`config.mk`:
```
export PLATFORM = ihp-sg13g2
export DESIGN_NAME = spike_interval_meter
export DESIGN_NICKNAME = d
export VERILOG_FILES = /design/src/rtl/spike_interval_meter.sv
export SDC_FILE = /design/constraint.sdc
export NUM_CORES = 1
export LEC_CHECK = 0
export BUFFER_PORTS_ARGS = -buffer_cell sg13g2_buf_4
export CAP_MARGIN = 40
export CORE_UTILIZATION = 36
export DETAILED_ROUTE_END_ITERATION = 8
export PLACE_DENSITY = 0.53
export SLEW_MARGIN = 20
export SYNTH_ARGS = -nofsm -noshare
export SYNTH_HDL_FRONTEND = slang
export SYNTH_SLANG_ARGS = --single-unit
```
`constraint.sdc`:
```
create_clock -name clk -period 1.8 [get_ports clk]
set_input_delay 0.45 -clock clk [delete_from_list [all_inputs] [get_ports clk]]
set_output_delay 0.45 -clock clk [all_outputs]
set_load 0.02 [all_outputs]
```
`src/rtl/spike_interval_meter.sv`:
```
// Measures inter-spike intervals of one neuron into a small FIFO and counts spikes per fixed window.
// Define ISI_REFRACT_EN to add min_isi / rejected_cnt refractory filtering of too-short intervals.

module spike_interval_meter #(
   parameter int ISI_W      = 16,
   parameter int DEPTH      = 4,
   parameter int WIN_CYCLES = 1000,
   parameter int CNT_W      = 8
) (
   input  logic             clk,
   input  logic             reset,
   input  logic             spike,
   output logic [ISI_W-1:0] isi_data,
   output logic             isi_valid,
   input  logic             isi_ready,
   output logic [CNT_W-1:0] spike_count,
   output logic             rate_valid,
   output logic             ovf,
   input  logic             clr_ovf,
`ifdef ISI_REFRACT_EN
   input  logic [ISI_W-1:0] min_isi,
   output logic [7:0]       rejected_cnt,
`endif
   output logic             armed
);

   localparam int PTR_W = $clog2(DEPTH);
   localparam int WIN_W = (WIN_CYCLES > 1) ? $clog2(WIN_CYCLES) : 1;
   localparam logic [PTR_W:0]   FULL_CNT = (PTR_W+1)'(DEPTH);
   localparam logic [WIN_W-1:0] WIN_LAST = WIN_W'(WIN_CYCLES - 1);

   typedef enum logic {IDLE, MEASURE} state_t;

   state_t           state_q, state_d;
   logic             spike_q;
   logic [ISI_W-1:0] isiCnt_q, isiCnt_d, isiNext;
   logic [ISI_W-1:0] mem_q [DEPTH];
   logic [PTR_W-1:0] wrPtr_q, rdPtr_q;
   logic [PTR_W:0]   count_q;
   logic [WIN_W-1:0] winCnt_q;
   logic [CNT_W-1:0] acc_q, accNext, spikeCount_q;
   logic             rateValid_q, ovf_q, armed_q;
   logic             spikeEdge, tooShort, push, accept, full, pop, wrEn, drop;

   assign spikeEdge = spike & ~spike_q;
   assign isiNext   = (isiCnt_q == '1) ? isiCnt_q : isiCnt_q + ISI_W'(1);

`ifdef ISI_REFRACT_EN
   logic [7:0] rejCnt_q;
   logic       rejectEdge;

   assign tooShort     = isiNext < min_isi;
   assign rejectEdge   = (state_q == MEASURE) & spikeEdge & tooShort;
   assign rejected_cnt = rejCnt_q;

   always_ff @(posedge clk) begin
      if (!reset)
         rejCnt_q <= '0;
      else if (rejectEdge && rejCnt_q != 8'hFF)
         rejCnt_q <= rejCnt_q + 8'd1;
   end
`else
   assign tooShort = 1'b0;
`endif

   // A rejected edge leaves the counter running so the next interval is measured from the last accepted spike.
   always_comb begin
      state_d  = state_q;
      isiCnt_d = isiCnt_q;
      push     = 1'b0;
      accept   = 1'b0;
      case (state_q)
         IDLE: begin
            if (spikeEdge) begin
               isiCnt_d = '0;
               state_d  = MEASURE;
               accept   = 1'b1;
            end
         end
         MEASURE: begin
            if (spikeEdge && !tooShort) begin
               push     = 1'b1;
               accept   = 1'b1;
               isiCnt_d = '0;
            end else begin
               isiCnt_d = isiNext;
            end
         end
      endcase
   end

   always_ff @(posedge clk) begin
      if (!reset) begin
         state_q  <= IDLE;
         isiCnt_q <= '0;
         spike_q  <= 1'b0;
         armed_q  <= 1'b0;
      end else begin
         state_q  <= state_d;
         isiCnt_q <= isiCnt_d;
         spike_q  <= spike;
         if (accept)
            armed_q <= 1'b1;
      end
   end

   // A pop frees a slot in the same cycle, so a push into a full FIFO with a pop is not a drop.
   assign full      = count_q == FULL_CNT;
   assign isi_valid = count_q != '0;
   assign pop       = isi_valid & isi_ready;
   assign wrEn      = push & (~full | pop);
   assign drop      = push & full & ~pop;
   assign isi_data  = mem_q[rdPtr_q];

   always_ff @(posedge clk) begin
      if (!reset) begin
         for (int i = 0; i < DEPTH; i++)
            mem_q[i] <= '0;
         wrPtr_q <= '0;
         rdPtr_q <= '0;
         count_q <= '0;
         ovf_q   <= 1'b0;
      end else begin
         if (wrEn) begin
            mem_q[wrPtr_q] <= isiNext;
            wrPtr_q        <= wrPtr_q + PTR_W'(1);
         end
         if (pop)
            rdPtr_q <= rdPtr_q + PTR_W'(1);
         case ({wrEn, pop})
            2'b10:   count_q <= count_q + (PTR_W+1)'(1);
            2'b01:   count_q <= count_q - (PTR_W+1)'(1);
            default: count_q <= count_q;
         endcase
         if (drop)
            ovf_q <= 1'b1;
         else if (clr_ovf)
            ovf_q <= 1'b0;
      end
   end

   assign accNext = (accept && acc_q != '1) ? acc_q + CNT_W'(1) : acc_q;

   // An edge on the closing cycle is folded into the reported count rather than the next window.
   always_ff @(posedge clk) begin
      if (!reset) begin
         winCnt_q     <= '0;
         acc_q        <= '0;
         spikeCount_q <= '0;
         rateValid_q  <= 1'b0;
      end else if (winCnt_q == WIN_LAST) begin
         winCnt_q     <= '0;
         acc_q        <= '0;
         spikeCount_q <= accNext;
         rateValid_q  <= 1'b1;
      end else begin
         winCnt_q    <= winCnt_q + WIN_W'(1);
         acc_q       <= accNext;
         rateValid_q <= 1'b0;
      end
   end

   assign spike_count = spikeCount_q;
   assign rate_valid  = rateValid_q;
   assign ovf         = ovf_q;
   assign armed       = armed_q;

endmodule

```
==> results.txt, run 1 <==
status: finished with violations
failing checks: fanout limit
crit share post-route: 89.3%
element type at the critical path start: flop
post-synthesis instance total: 612
flops & latches, synth: 120
initial antenna violation count: 0
1st-iter DRT viols: 159
CTS Buffer Depth: 3
largest net degree at the start of global routing: 17
Clock Latency Late Sink: 0.37 ns
Reg2Reg Setup Slack: 0.37 ns
CTS tree: done
cell family with most CP delay: buffers and inverters
Initial Utilization: 36.8%
Core Region: 29,500 um^2
CP peak stage delay: 0.28 ns
Critical Path AT: 1.16 ns
vias in the first global route: 5,003
worst-margin pin slew: 0.418 ns
WS Path Type: reg -> out
total global-route track usage: 6.29%
Via density: 5.72
Crit. End Element: output port
min-delay worst type: in -> reg
proportion of layout cells with a drive suffix above 1: 12.7%
Hold Path Stages: 2
dpl ws: 0.174 ns
Critical-path top delay cell: dfrbpq_1
post-cts hold buffer count: 0
die width: 209 um
HPWL after detailed placement: 14.6 mm
ANT cells: 0
Crit path required time: 1.35 ns
Sink Count: 120
H-tree Lvls: 5
hold_sp: spike
RSZ-0062 raised after global routing: false
Yosys top cell area share: 54.2%
pins over their fanout limit: 1
Sum Neg Setup Slack: 0 ns
drt pass-1 iters: 4
total setup buffers inserted after CTS: 0
max layer used: Metal4
crit-path cells: buf_2 -> mux4_1 -> buf_4
Reg clk slew, reported paths: 0.02 ns
Antenna Violating Nets Remaining: 0
Syn-to-layout area delta: 26.8%
max-slew violation count: 0
clk_skew: 0.00875 ns
post-route cell area: 13,800 um^2
Routed Wire Length: 19.5 mm
most common cell after layout, fill and taps aside: tiehi
I/O Buffers: 32
Synth Cell Area: 10,800 um^2
vias: 4,685
Synth Area per Inst: 17.7 um^2
cell depth of the worst flop-to-flop path: 5
headroom to the max-slew limit: 83.3%
IO Count: 33
Root Driver: buf_8
full die area: 43,500 um^2
VDD IR-drop max: 18.4 mV
top post-synthesis cells by area: dfrbpq_1 54%, nand3_1 6.4%, o21ai_1 6.3%
row cnt: 45
CP bufs+invs: 2
GPL Wtd Cong: 0.470
Final Hold Viols: 0
drt wl/cell: 23.9 um
GRT overflow: 0
area leader, netlist: dfrbpq_1
placed cell areas: 12,200 um^2
pwr dens: 550 nW/um^2
crit path time final: 1.61 ns
final setup fails: 0
CP Max Fanout: 8
LEAKAGE: 1.06 uW
hold path endpoint: spike_q
Metal3 Wirelength: 8.91 mm
Most used DFF post-synth: dfrbpq_1
number of max-cap violations: 0
fmax: 622 MHz
DRC viols: 0
total CTS buffers: 49
NumNets Final: 818
Die Ht: 209 um
Yosys Warn Count: 1
most frequent cells in the layout: 120 x tiehi, 119 x dfrbpq_1, 77 x nand3_1, 75 x o21ai_1, 46 x nor2_1
worst flop-to-flop path endpoint: mem_q[1][14]
Metal4 WL: 259 um
Yosys cell types: 34
final non-filler cell total: 819
PnR worst setup slack: 0.192 ns
Tap Cells: 0
reg2reg start: isiCnt_q[4]
first-pass GRT wire length: 31.3 mm
Placed Cells: 762
DRT Metal2 WL: 10.4 mm
Seq/Total Area, Yosys: 54.2%
## layer usage
layer / up-vias / track usage (%)
Metal1: 2534 / -
Metal2: 2107 / 15.0
Metal3: 44 / 10.5
Metal4: 0 / 0.102
Metal5: - / 0
## worst max-delay path by stage
| stage | startpoint | slack, ns | to | cells past startpoint |
|---|---|---|---|---|
| floorplan | flop | 0.36 | isi_data[10] | 3 |
| global placement | spike | 0.21 | mem_q[1][3] | 7 |
| detailed placement | spike | 0.17 | mem_q[1][5] | 7 |
| CTS | flop | 0.03 | isi_data[14] | 3 |
| global route | flop | 0.07 | isi_data[14] | 3 |
| finish | flop | 0.19 | isi_data[14] | 3 |
## flip-flops by register name, indices dropped and copies added (netlist names), 2 cells and up, named ones only
name	cells
winCnt_q	10
acc_q	8
isiCnt_q	16
wrPtr_q	2
rdPtr_q	2
spike_count	8
count_q	3
mem_q	64
## per-stage QoR
| stage | hold slack, ns | utilization, % | power [uW] |
|---|---|---|---|
| detailed placement | 0.280 | 41.4 | 3910 |
| global placement | 0.276 | 41.4 | 3910 |
| global route | 0.220 | 46.7 | 7780 |
| finish | 0.248 | 46.7 | 7560 |
| CTS | 0.245 | 46.7 | 7610 |
| floorplan | 0.266 | - | 3850 |
## area by class of cell
class / count / area (um^2)
Fill cell: 1744 / 15700
Tie cell: 120 / 871
Clock inverter: 8 / 43.5
Multi-Input combinational cell: 412 / 4380
Inverter: 27 / 147
Sequential cell: 120 / 5880
Clock buffer: 49 / 1500
Timing Repair Buffer: 83 / 925
## cells by family (layout without fill, tap and decap cells)
group | count (synthesis) | in the layout | synth area share (%)
and+or+nand+nor | 258 | 258 | 21.2
AOI/OAI and AO/OA | 112 | 112 | 9.74
buffers and inverters | 79 | 167 | 5.30
other | 1 | 120 | 0.0669
DFF | 120 | 120 | 54.2
xor gates and xnor gates | 17 | 17 | 2.28
muxes | 25 | 25 | 7.16
## power breakdown
part	internal [uW]	switching (uW)	total, uW
registers	3650	18.6	3660
logic	97.4	119	216
clock network	2640	1030	3680
total	6390	1170	7560
## Yosys cell counts (11+ instances only)
| master | n |
|---|---|
| mux4_1 | 16 |
| nor2_1 | 46 |
| and2_1 | 11 |
| nand2_1 | 44 |
| a21oi_1 | 26 |
| o21ai_1 | 75 |
| nand4_1 | 12 |
| inv_1 | 27 |
| nor3_1 | 21 |
| dfrbpq_1 | 120 |
| nand3_1 | 77 |
| buf_1 | 40 |
## repair_timing
action / in CTS / in global routing
hold endpoints to repair: 0 / 0
setup endpoints to repair: 0 / 1
resized for setup: 0 / 1
Note: power is estimated with default switching activity, not from simulation.
==> inputs of run 2 (changes only) <==
REMOVE_ABC_BUFFERS = 1   (was not set)
==> run 2 against run 1 <==
The run still ends with fanout limit unresolved. Total power is 0.12% higher. Die area is the same. Clock skew fell by 0.0025 ns. Via count up 1.9%. Critical path depth did not move. Sequential cell count unchanged. Sequential power hardly changed. Wire length grew 2.1%. Setup slack lost 0.030 ns. Global-route usage is 0.11 points higher. Maximum frequency decreased by 1.8%. Critical path type unchanged. Critical endpoint is now isi_data[5]. Largest power group unchanged.
==> results.txt, run 2 (synthesis results as in run 1) <==
status: finished with violations
failing checks: fanout limit
I/O Buffers: 32 (unchanged)
vias in the first global route: 4,973 (-0.60%)
Via density: 5.79 (+1.1%)
first-pass GRT wire length: 32.2 mm (+2.9%)
VDD IR-drop max: 10.8 mV (-41%)
number of max-cap violations: 0 (unchanged)
Root Driver: buf_8
ANT cells: 0 (unchanged)
CP Max Fanout: 6 (-2)
fill count: 1,763 (+1.1%)
Core Region: 29,500 um^2 (unchanged)
Critical Path AT: 1.19 ns (+0.03 ns)
fmax: 611 MHz (-1.8%)
Initial Utilization: 36.8% (unchanged)
1st-iter DRT viols: 250 (+57%)
WS Path Type: reg -> out
DRC viols: 0 (unchanged)
Final Hold Viols: 0 (unchanged)
total setup buffers inserted after CTS: 0 (unchanged)
HPWL after detailed placement: 14.7 mm (+0.59%)
min-delay worst type: in -> reg
clk_skew: 0.00629 ns (-0.00246 ns)
headroom to the max-slew limit: 84.9% (+1.5 points)
largest register by flop count: mem_q
max reg flops: 64 (unchanged)
Die Ht: 209 um (unchanged)
Antenna Violating Nets Remaining: 0 (unchanged)
Tap Cells: 0 (unchanged)
row cnt: 45 (unchanged)
full die area: 43,500 um^2 (unchanged)
LEAKAGE: 1.05 uW (-0.42%)
Top Registers: mem_q x64, isiCnt_q x16, winCnt_q x10
drt wl/cell: 24.2 um (+1.3%)
worst-margin pin slew: 0.379 ns (-0.0387 ns)
drt pass-1 iters: 4 (unchanged)
max-slew violation count: 0 (unchanged)
Crit path required time: 1.35 ns (about the same)
initial antenna violation count: 0 (unchanged)
crit share post-route: 91.0% (+1.7 points)
CTS Buffer Depth: 3 (unchanged)
final setup fails: 0 (unchanged)
H-tree Lvls: 5 (unchanged)
Syn-to-layout area delta: 26.8% (about the same)
RSZ-0062 raised after global routing: false
GRT overflow: 0 (unchanged)
NumNets Final: 824 (+0.73%)
crit path time final: 1.64 ns (+0.0299 ns)
Routed Wire Length: 19.9 mm (+2.1%)
total CTS buffers: 49 (unchanged)
Reg clk slew, reported paths: 0.02 ns (about the same)
total global-route track usage: 6.40% (+0.11 points)
Sum Neg Setup Slack: 0 ns (unchanged)
pwr dens: 550 nW/um^2 (+0.15%)
Crit. End Element: output port
proportion of layout cells with a drive suffix above 1: 11.8% (-0.94 points)
Clock Latency Late Sink: 0.37 ns (about the same)
GPL Wtd Cong: 0.450 (-4.3%)
CTS tree: done
vias: 4,773 (+1.9%)
element type at the critical path start: flop
die width: 209 um (unchanged)
IO Count: 33 (unchanged)
WHS: 0.241 ns (-0.00705 ns)
pins over their fanout limit: 1 (unchanged)
Sink Count: 120 (unchanged)
most common cell after layout, fill and taps aside: tiehi
largest net degree at the start of global routing: 17 (unchanged)
most frequent cells in the layout: 120 x tiehi, 119 x dfrbpq_1, 77 x nand3_1, 75 x o21ai_1, 50 x buf_1
==> run 2: final timing paths <==
| kind | from | to | slack [ns] | cells past startpoint |
|---|---|---|---|---|
| setup / recovery | flop | isi_data[5] | 0.16 | 3 |
| hold / removal | spike | spike_q | 0.24 | 2 |
| setup reg to reg | isiCnt_q[4] | mem_q[3][14] | 0.31 | 5 |
| hold reg to reg | mem_q[2][7] | mem_q[2][7] | 0.28 | 2 |
==> run 2: final cells by class <==
type / count / area [um^2] / area share (%)
Clock buffer: 49 / 1500 / 10.9
Clock inverter: 8 / 43.5 / 0.317
Inverter: 27 / 147 / 1.07
Multi-Input combinational cell: 412 / 4380 / 31.9
Sequential cell: 120 / 5880 / 42.8
Tie cell: 120 / 871 / 6.33
Timing Repair Buffer: 89 / 922 / 6.70
==> run 2: per-layer routing <==
| metal | vias to the layer above | routed length, um | global-route usage, % |
|---|---|---|---|
| Metal3 | 52 | 8410 | 9.72 |
| Metal2 | 2178 | 11200 | 16.6 |
| Metal1 | 2543 | - | - |
| Metal4 | 0 | 294 | 0 |
| Metal5 | - | 0 | 0 |
==> run 2: power by group <==
| part | internal [uW] | switching, uW |
|---|---|---|
| logic | 96.7 | 117 |
| registers | 3650 | 19.1 |
| clock network | 2640 | 1050 |
| total | 6380 | 1180 |
==> run 2: what timing repair did <==
| action | in CTS | in global routing |
|---|---|---|
| gates cloned | 0 | 0 |
| hold buffers | 0 | 0 |
| gates resized for setup | 1 | 1 |
| setup endpoints to repair | 4 | 1 |
| endpoints found under the hold margin | 0 | 0 |
==> run 2: critical path: stages (launching register included) <==
cell and delay [ns]:
dfrbpq_2 0.28, buf_2 0.19, mux4_1 0.26, buf_4 0.09
==> run 2: stage by stage <==
step / worst slack (ns) / std cells / total power (uW) / cell area, um^2 / util (%)
after floorplan: 0.0131 / 679 / 3830 / 11300 / -
after global placement: 0.190 / 768 / 3900 / 12200 / 41.4
after detailed placement: 0.181 / 768 / 3900 / 12200 / 41.4
after CTS: 0.0529 / 825 / 7620 / 13700 / 46.6
after global routing: 0.0772 / 825 / 7780 / 13800 / 46.7
final: 0.162 / 825 / 7570 / 13800 / 46.7
==> inputs of run 3 (changes only) <==
ABC_AREA = 1   (was not set)
SLEW_MARGIN = not set   (was 20)
==> run 3 against run 2 <==
The flow still finishes with violations (fanout limit). Synthesized cell count rose by 12%. Sequential power barely moved. Sequential share of layout area barely moved. Register-to-register slack got worse by 0.14 ns. Critical path type unchanged. Largest cell class unchanged. Highest routed layer unchanged.
==> results.txt, run 3 <==
Antenna Violating Nets Remaining: 0 (unchanged)
1st-iter DRT viols: 209 (-16%)
WS Path Type: reg -> out
largest net degree at the start of global routing: 17 (unchanged)
status: finished with violations
total global-route track usage: 6.29% (-0.12 points)
count leader, synth: nand2_1
Routed Wire Length: 19.0 mm (-4.7%)
crit path time final: 1.68 ns (+0.0416 ns)
vias: 4,740 (-0.69%)
cell-internal power: 6420 uW (+0.60%)
Root Driver: buf_8
post-synthesis instance total: 684 (+12%)
Tap Cells: 0 (unchanged)
min-delay worst type: in -> reg
max reg flops: 64 (unchanged)
fmax: 595 MHz (-2.5%)
Sink Count: 120 (unchanged)
CP Max Fanout: 8 (+2)
CTS tree: done
VDD IR-drop max: 11.1 mV (+2.8%)
crit share post-route: 93.3% (+2.3 points)
Seq/Total Area, Yosys: 55.8% (+1.6 points)
largest register by flop count: mem_q
Crit path required time: 1.35 ns (about the same)
drt wl/cell: 20.4 um (-15%)
HPWL after detailed placement: 14.5 mm (-1.7%)
combinational power share: 4.5% (+1.7 points)
H-tree Lvls: 5 (unchanged)
most common cell after layout, fill and taps aside: nand2_1
Sum Neg Setup Slack: 0 ns (unchanged)
final setup fails: 0 (unchanged)
Initial Utilization: 37.2% (+0.39 points)
area leader, netlist: dfrbpq_1
Final Util: 48.6% (+1.9 points)
flops & latches, synth: 120 (unchanged)
most frequent cells in the layout: 143 x nand2_1, 120 x tiehi, 118 x dfrbpq_1, 115 x inv_1, 78 x o21ai_1
Die Ht: 206 um (-1.2%)
Synth Cell Area: 10,500 um^2 (-2.8%)
DRC viols: 0 (unchanged)
drt pass-1 iters: 4 (unchanged)
Flop pwr share: 47.9% (-0.5 points)
Crit. End Element: output port
Yosys Warn Count: 1 (unchanged)
final non-filler cell total: 930 (+13%)
total power: 7710 uW (+1.8%)
ANT cells: 0 (unchanged)
Top Registers: mem_q x64, isiCnt_q x16, winCnt_q x10
dpl ws: -0.0156 ns (-0.196 ns)
clock share of power: 47.6% (-1.1 points)
Reg clk slew, reported paths: 0.02 ns (about the same)
NumNets Final: 929 (+13%)
pins over their fanout limit: 1 (unchanged)
Via density: 5.10 (-12%)
proportion of layout cells with a drive suffix above 1: 15.8% (+4.0 points)
Syn-to-layout area delta: 30.7%
full die area: 42,500 um^2 (-2.4%)
top post-synthesis cells by area: dfrbpq_1 56%, nand2_1 10%, o21ai_1 6.7%
top cells by count, synth: 146 x nand2_1, 120 x dfrbpq_1, 109 x inv_1, 78 x o21ai_1, 48 x a21oi_1
clk_skew: 0.00795 ns (+0.00165 ns)
P_sw: 1280 uW (+8.4%)
Synth Area per Inst: 15.4 um^2 (-13%)
die width: 206 um (-1.2%)
pwr dens: 560 nW/um^2 (+1.7%)
GPL Wtd Cong: 0.471 (+4.7%)
worst-margin pin slew: 0.324 ns (-0.0547 ns)
total CTS buffers: 49 (unchanged)
GRT overflow: 0 (unchanged)
initial antenna violation count: 0 (unchanged)
IO Count: 33 (unchanged)
Yosys top cell area share: 55.8% (+1.6 points)
Critical Path AT: 1.23 ns (+0.04 ns)
Yosys cell types: 25 (-26%)
row cnt: 44 (-2.2%)
first-pass GRT wire length: 30.7 mm (-4.7%)
number of max-cap violations: 0 (unchanged)
Placed Cells: 866 (+13%)
Clock Latency Late Sink: 0.37 ns (about the same)
Core Region: 28,300 um^2 (-3.8%)
headroom to the max-slew limit: 87.1% (+2.2 points)
failing checks: fanout limit
element type at the critical path start: flop
PnR worst setup slack: 0.120 ns (-0.0416 ns)
I/O Buffers: 32 (unchanged)
LEAKAGE: 0.986 uW (-6.5%)
vias in the first global route: 4,936 (-0.74%)
Final Hold Viols: 0 (unchanged)
CTS Buffer Depth: 3 (unchanged)
Most used DFF post-synth: dfrbpq_1
switching share of power: 16.6% (+1.0 points)
max-slew violation count: 0 (unchanged)
[run 3: repair_timing]
item	CTS	global route
endpoints found under the setup margin	2	55
gates resized for setup	1	10
hold buffers	0	0
pin swaps	0	6
setup buffers	0	7
cloned	0	0
hold endpoints to repair	0	0
[run 3: path summary, 6_finish.rpt]
kind | startpoint | endpoint | slack [ns] | depth (start not counted)
setup reg to reg | isiCnt_q[0] | isiCnt_q[15] | 0.17 | 9
setup / recovery | flop | isi_data[4] | 0.12 | 5
hold / removal | spike | spike_q | 0.23 | 3
hold reg to reg | winCnt_q[0] | winCnt_q[0] | 0.27 | 1
[run 3: power groups by stage]
stage	Sequential [uW]	Clock, uW	Combinational (uW)
floorplan	3730	0	179
CTS	3690	3720	348
global placement	3720	0	341
detailed placement	3720	0	346
finish	3690	3670	347
global route	3690	3890	393
[run 3: area by class of cell]
class	count	area (um^2)
clock buffer	49	1500
clock inverter	8	43.5
multi-input combinational	427	3820
timing repair buffer	97	1050
tie	120	871
sequential	120	5880
fill	1690	14600
inverter	109	597
[run 3: layer usage]
metal   GRT usage (%)  vias to the layer above  wire length, um
Metal1              -                     2638                -
Metal2           15.1                     2050             9960
Metal5              0                        -                0
Metal4         0.0209                        0              257
Metal3           10.4                       52             8790
[run 3: stage by stage]
step | hold slack, ns | area, um^2
global placement | 0.257 | 12100
detailed placement | 0.263 | 12100
CTS | 0.217 | 13700
floorplan | 0.246 | 11200
finish | 0.229 | 13800
global route | 0.224 | 13800
[run 3: critical path, stage by stage, from the launching register on]
cell and delay, ns:
dfrbpq_1 0.18, inv_1 0.13, buf_1 0.20, nand2_1 0.09, a22oi_1 0.12, buf_4 0.14
[run 3: kinds of logic after synthesis]
kind of cell,share of synthesized area [%]
compound gates,14.0
buf+inv,7.96
xor+xnor,2.48
other cells,0.0689
simple gates,19.7
flops,55.8
